[config.mk]
export PLATFORM = asap7
export DESIGN_NAME = serial_subtractor
export DESIGN_NICKNAME = d
export VERILOG_FILES = /design/src/rtl/serial_subtractor.sv
export SDC_FILE = /design/constraint.sdc
export NUM_CORES = 1
export LEC_CHECK = 0
export BUFFER_PORTS_ARGS = -buffer_cell BUFx2_ASAP7_75t_R
export CORE_UTILIZATION = 50
export CORNER = TC
export CTS_BUF_LIST = BUFx2_ASAP7_75t_R BUFx4_ASAP7_75t_R BUFx8_ASAP7_75t_R
export DETAILED_ROUTE_END_ITERATION = 10
export HOLD_SLACK_MARGIN = 8.0
export PLACE_DENSITY = 0.8
export SLEW_MARGIN = 20
export SYNTH_ARGS = -nofsm -noshare
export SYNTH_HDL_FRONTEND = slang
export SYNTH_SLANG_ARGS = --single-unit
[constraint.sdc]
# times in ps, capacitances in fF
create_clock -name clk -period 200 [get_ports clk]
set_input_delay 40 -clock clk [delete_from_list [all_inputs] [get_ports clk]]
set_output_delay 40 -clock clk [all_outputs]
set_load 5 [all_outputs]
[src/rtl/serial_subtractor.sv]
// Bit-serial unsigned subtractor: diff = a - b (mod 2^WIDTH), borrow = (a < b).
// One full-subtractor cell with a registered borrow, LSB first, valid/ready on both sides.
module serial_subtractor #(
   parameter int WIDTH = 8
) (
   input  logic             clk,
   input  logic             rst_n,
   input  logic             in_valid,
   output logic             in_ready,
   input  logic [WIDTH-1:0] a,
   input  logic [WIDTH-1:0] b,
   output logic             out_valid,
   input  logic             out_ready,
   output logic [WIDTH-1:0] diff,
   output logic             borrow
);

   localparam int CW = $clog2(WIDTH);
   localparam logic [CW-1:0] LAST_BIT = CW'(WIDTH - 1);

   typedef enum logic [1:0] {
      ST_IDLE,
      ST_RUN,
      ST_DONE
   } state_t;

   state_t           state_q;
   logic [CW-1:0]    cnt_q;
   logic             bin_q;
   logic [WIDTH-1:0] a_sh_q;
   logic [WIDTH-1:0] b_sh_q;
   logic [WIDTH-1:0] res_sh_q;
   logic [WIDTH-1:0] diff_q;
   logic             borrow_q;
   logic             in_ready_q;
   logic             out_valid_q;

   logic             a_bit;
   logic             b_bit;
   logic             d_bit;
   logic             bout_d;
   logic [WIDTH-1:0] res_sh_d;

   always_comb begin
      a_bit    = a_sh_q[0];
      b_bit    = b_sh_q[0];
      d_bit    = a_bit ^ b_bit ^ bin_q;
      bout_d   = (~a_bit & b_bit) | (~(a_bit ^ b_bit) & bin_q);
      res_sh_d = {d_bit, res_sh_q[WIDTH-1:1]};
   end

   always_ff @(posedge clk) begin
      if (!rst_n) begin
         state_q     <= ST_IDLE;
         cnt_q       <= '0;
         bin_q       <= 1'b0;
         a_sh_q      <= '0;
         b_sh_q      <= '0;
         res_sh_q    <= '0;
         diff_q      <= '0;
         borrow_q    <= 1'b0;
         in_ready_q  <= 1'b0;
         out_valid_q <= 1'b0;
      end else begin
         case (state_q)
            ST_IDLE: begin
               in_ready_q  <= 1'b1;
               out_valid_q <= 1'b0;
               if (in_valid && in_ready_q) begin
                  a_sh_q     <= a;
                  b_sh_q     <= b;
                  bin_q      <= 1'b0;
                  cnt_q      <= '0;
                  in_ready_q <= 1'b0;
                  state_q    <= ST_RUN;
               end
            end
            ST_RUN: begin
               a_sh_q   <= a_sh_q >> 1;
               b_sh_q   <= b_sh_q >> 1;
               res_sh_q <= res_sh_d;
               bin_q    <= bout_d;
               cnt_q    <= cnt_q + 1'b1;
               // last bit: publish the fully shifted result alongside the final borrow
               if (cnt_q == LAST_BIT) begin
                  diff_q      <= res_sh_d;
                  borrow_q    <= bout_d;
                  out_valid_q <= 1'b1;
                  cnt_q       <= '0;
                  state_q     <= ST_DONE;
               end
            end
            ST_DONE: begin
               if (out_ready) begin
                  out_valid_q <= 1'b0;
                  in_ready_q  <= 1'b1;
                  state_q     <= ST_IDLE;
               end
            end
            default: state_q <= ST_IDLE;
         endcase
      end
   end

   assign in_ready  = in_ready_q;
   assign out_valid = out_valid_q;
   assign diff      = diff_q;
   assign borrow    = borrow_q;

endmodule
==> results.toml <==
[power]
power.density_mw_per_mm2 = 13800
ir_drop_mv = 4.03
leakage_nw = 37.2

[worst_hold_path]
hold_class = "primary input to register"

[synth]
synth_area_um2 = 27.3
avgSynthCellArea_um2 = 0.125
yosysSeqAreaShare_pct = 42.8
ys_seq_elements = 40
synth.yosys.warnings = 1
synthSimpleGateAreaFrac_pct = 13.3
synthAdderAreaFrac_pct = 0.748
synth.distinct_cells = 26
netlist_instances = 219
synth_compound_area_share_pct = 31.3
synth-xor-area-share_pct = 0
synth_comb_area_leader = "compound AO/OA/AOI/OAI gates"
syn_nets = 240

[floorplanning]
fp.dieW_um = 9.39
core_area_um2 = 53.5
ios = 31
start_util_pct = 51.0
die_area_um2 = 88.1
die_y_um = 9.39
num_rows = 27

[layout]
final_common_cell = "DFFHQNx1"
utilization_pct = 65.7
syn_to_final_growth_pct = 28.9
mostFrequentLayoutCells = "40 x DFFHQNx1, 36 x INVx1, 35 x AO21x1, 32 x BUFx2, 30 x OA211x2"
drive_gt1_share_pct = 44.8
nFillCells = 259
instances_no_fill = 333
n_antenna_cell = 0
fin_nets = 300

[critical_path]
crit_path_top_delay_cell = "DFFHQNx1"
crit_family = "flip-flops"
path_class = "register to register"
cp-end-kind = "register"
max_stage_delay_ps = 75
worst-path-buf-inv = 2
worstPathRequired_ps = 242
cp-start-kind = "register"
cp.arrival_ps = 258
cp_cell_sequence = "INVx4 -> OR5x1 -> BUFx6f -> NAND2x1 -> OA211x2"
r2r_slack_ps = -17
path_max_fanout = 18

[sta]
fin_crit_ps = 217
max_freq_mhz = 4610
worstMarginPinSlew_ps = 85.8
rsz0062_at_grt = "yes"
max-slew-margin-rel_pct = 73.2
setup_viol = 33
drv_slew = 0
layout_setup_ws_ps = -16.9
finClkSkew_ps = 4.76
period_share_pct = 108
finalHoldViolCount = 0

[clock_tree]
htree_levels = 2
cts_inserted_buffers = 5
clk_pin_slew_ps = 35
clk_latency_ps = 52
tritoncts = "built"
clk_path_buf_depth = 2
cts_num_sinks = 40
clock-root-buffer = "BUFx2"
ctsHoldBuffers = 0

[placement]
place_congestion = 0.507
dp.cells = 308
port_buffers = 30
dpl.hpwl_um = 330

[outcome]
status = "finished, violations left"
violations = "setup timing"

[route]
drtAntennaViolNets = 0
routedWlPerCell_um = 1.54
routed-via-count = 2153
drc = 0
first_iter_violations = 66
routed_wl_um = 512
via_per_inst = 6.47
drt_first_pass_iters = 4

[global_route]
grt_pass1_wl_um = 838
grt_overflow = 0
grt_pass1_vias = 2041
grt_max_degree = 30
grtUsageTotal_pct = 7.29

[flow_run]
maxCapViolations = 0
[cell type report]
| class | instances | area (um2) | area share [%] |
|---|---|---|---|
| clock buffers | 6 | 0.437 | 1.24 |
| clock inverters | 1 | 0.0583 | 0.166 |
| inverters | 39 | 1.79 | 5.10 |
| multi-input cells | 124 | 12.7 | 36.1 |
| flip-flops and latches | 40 | 11.7 | 33.2 |
| well taps | 54 | 1.57 | 4.48 |
| repair buffers | 69 | 6.95 | 19.8 |
[routing by layer]
layer  wire, um  global-route usage [%]  vias up
M7            0                       0        -
M4           56                    2.89       17
M6            0                       0        0
M5           15                    2.04        0
M3          252                    15.2      139
M2          188                    15.2     1134
M1            -                       -      863
[cell families (layout without fill, tap and decap cells)]
logic type                 Yosys count  count (layout)
AOI/OAI and AO/OA                   82              82
and+or+nand+nor                     40              41
buffers and inverters               56             115
DFF                                 40              40
adders and majority gates            1               1
[metrics by stage]
| step | setup WS [ps] | instance area (um2) | setup TNS (ps) | hold slack (ps) | power [W] |
|---|---|---|---|---|---|
| finish | -16.9 | 35.2 | -352 | 19.4 | 0.000486 |
| global route | -21.9 | 35.2 | -540 | 16.7 | 0.000499 |
| CTS | -16.7 | 33.8 | -282 | 17.9 | 0.000483 |
| detailed placement | -16.0 | 31.9 | -357 | 63.6 | 0.000376 |
| global placement | -14.4 | 31.9 | -315 | 61.6 | 0.000375 |
| floorplan | -17.3 | 27.4 | -263 | 60.1 | 0.000355 |
[registers in the layout, indices dropped and copies added, names as in the netlist]
| name | cells |
|---|---|
| a_sh_q | 8 |
| b_sh_q | 8 |
| bin_q | 1 |
| borrow | 1 |
| cnt_q | 3 |
| diff | 8 |
| in_ready | 1 |
| out_valid | 1 |
| res_sh_q | 7 |
| state_q | 2 |
[synthesized netlist by cell type, drive strengths merged]
master	instances	area share (%)
DFFHQN	40	43
INV	39	6.5
AO21	36	12
OA211	30	13
AND3	18	5.8
BUF	17	5.5
NAND2	12	4.1
AOI21	5	2.1
OA21	5	1.9
AND2	3	0.96
AO32	2	0.86
NOR2	2	0.64
OAI21	2	0.86
OR2	2	0.64
AND4	1	0.37
AO33	1	0.53
AOI211	1	0.64
FA	1	0.75
OR4	1	0.37
OR5	1	0.43
[worst min-delay path: cells and delay by family]
kind,cells,cell delay (ps)
buf+inv,1,15
simple gates,1,18
compound gates,1,18
[where the power goes]
part	switching (W)	internal, W
clock network	0.0000722	0.0000318
registers	0.00000615	0.000258
logic	0.0000517	0.0000658
[worst paths after layout]
kind / start / to / depth (start not counted)
worst max register to register: state_q[1] / diff[7] / 5
worst max-delay path: state_q[1] / diff[7] / 5
worst min-delay path: b[7] / b_sh_q[7] / 3
worst min register to register: out_valid / out_valid / 2
[timing repair]
item,4_1_cts,5_1_grt
pin swaps,4,10
gates cloned,3,3
setup endpoints to repair,27,42
setup buffers,4,8
resized for setup,15,11
No activity file was read; power rests on OpenSTA's default activity.
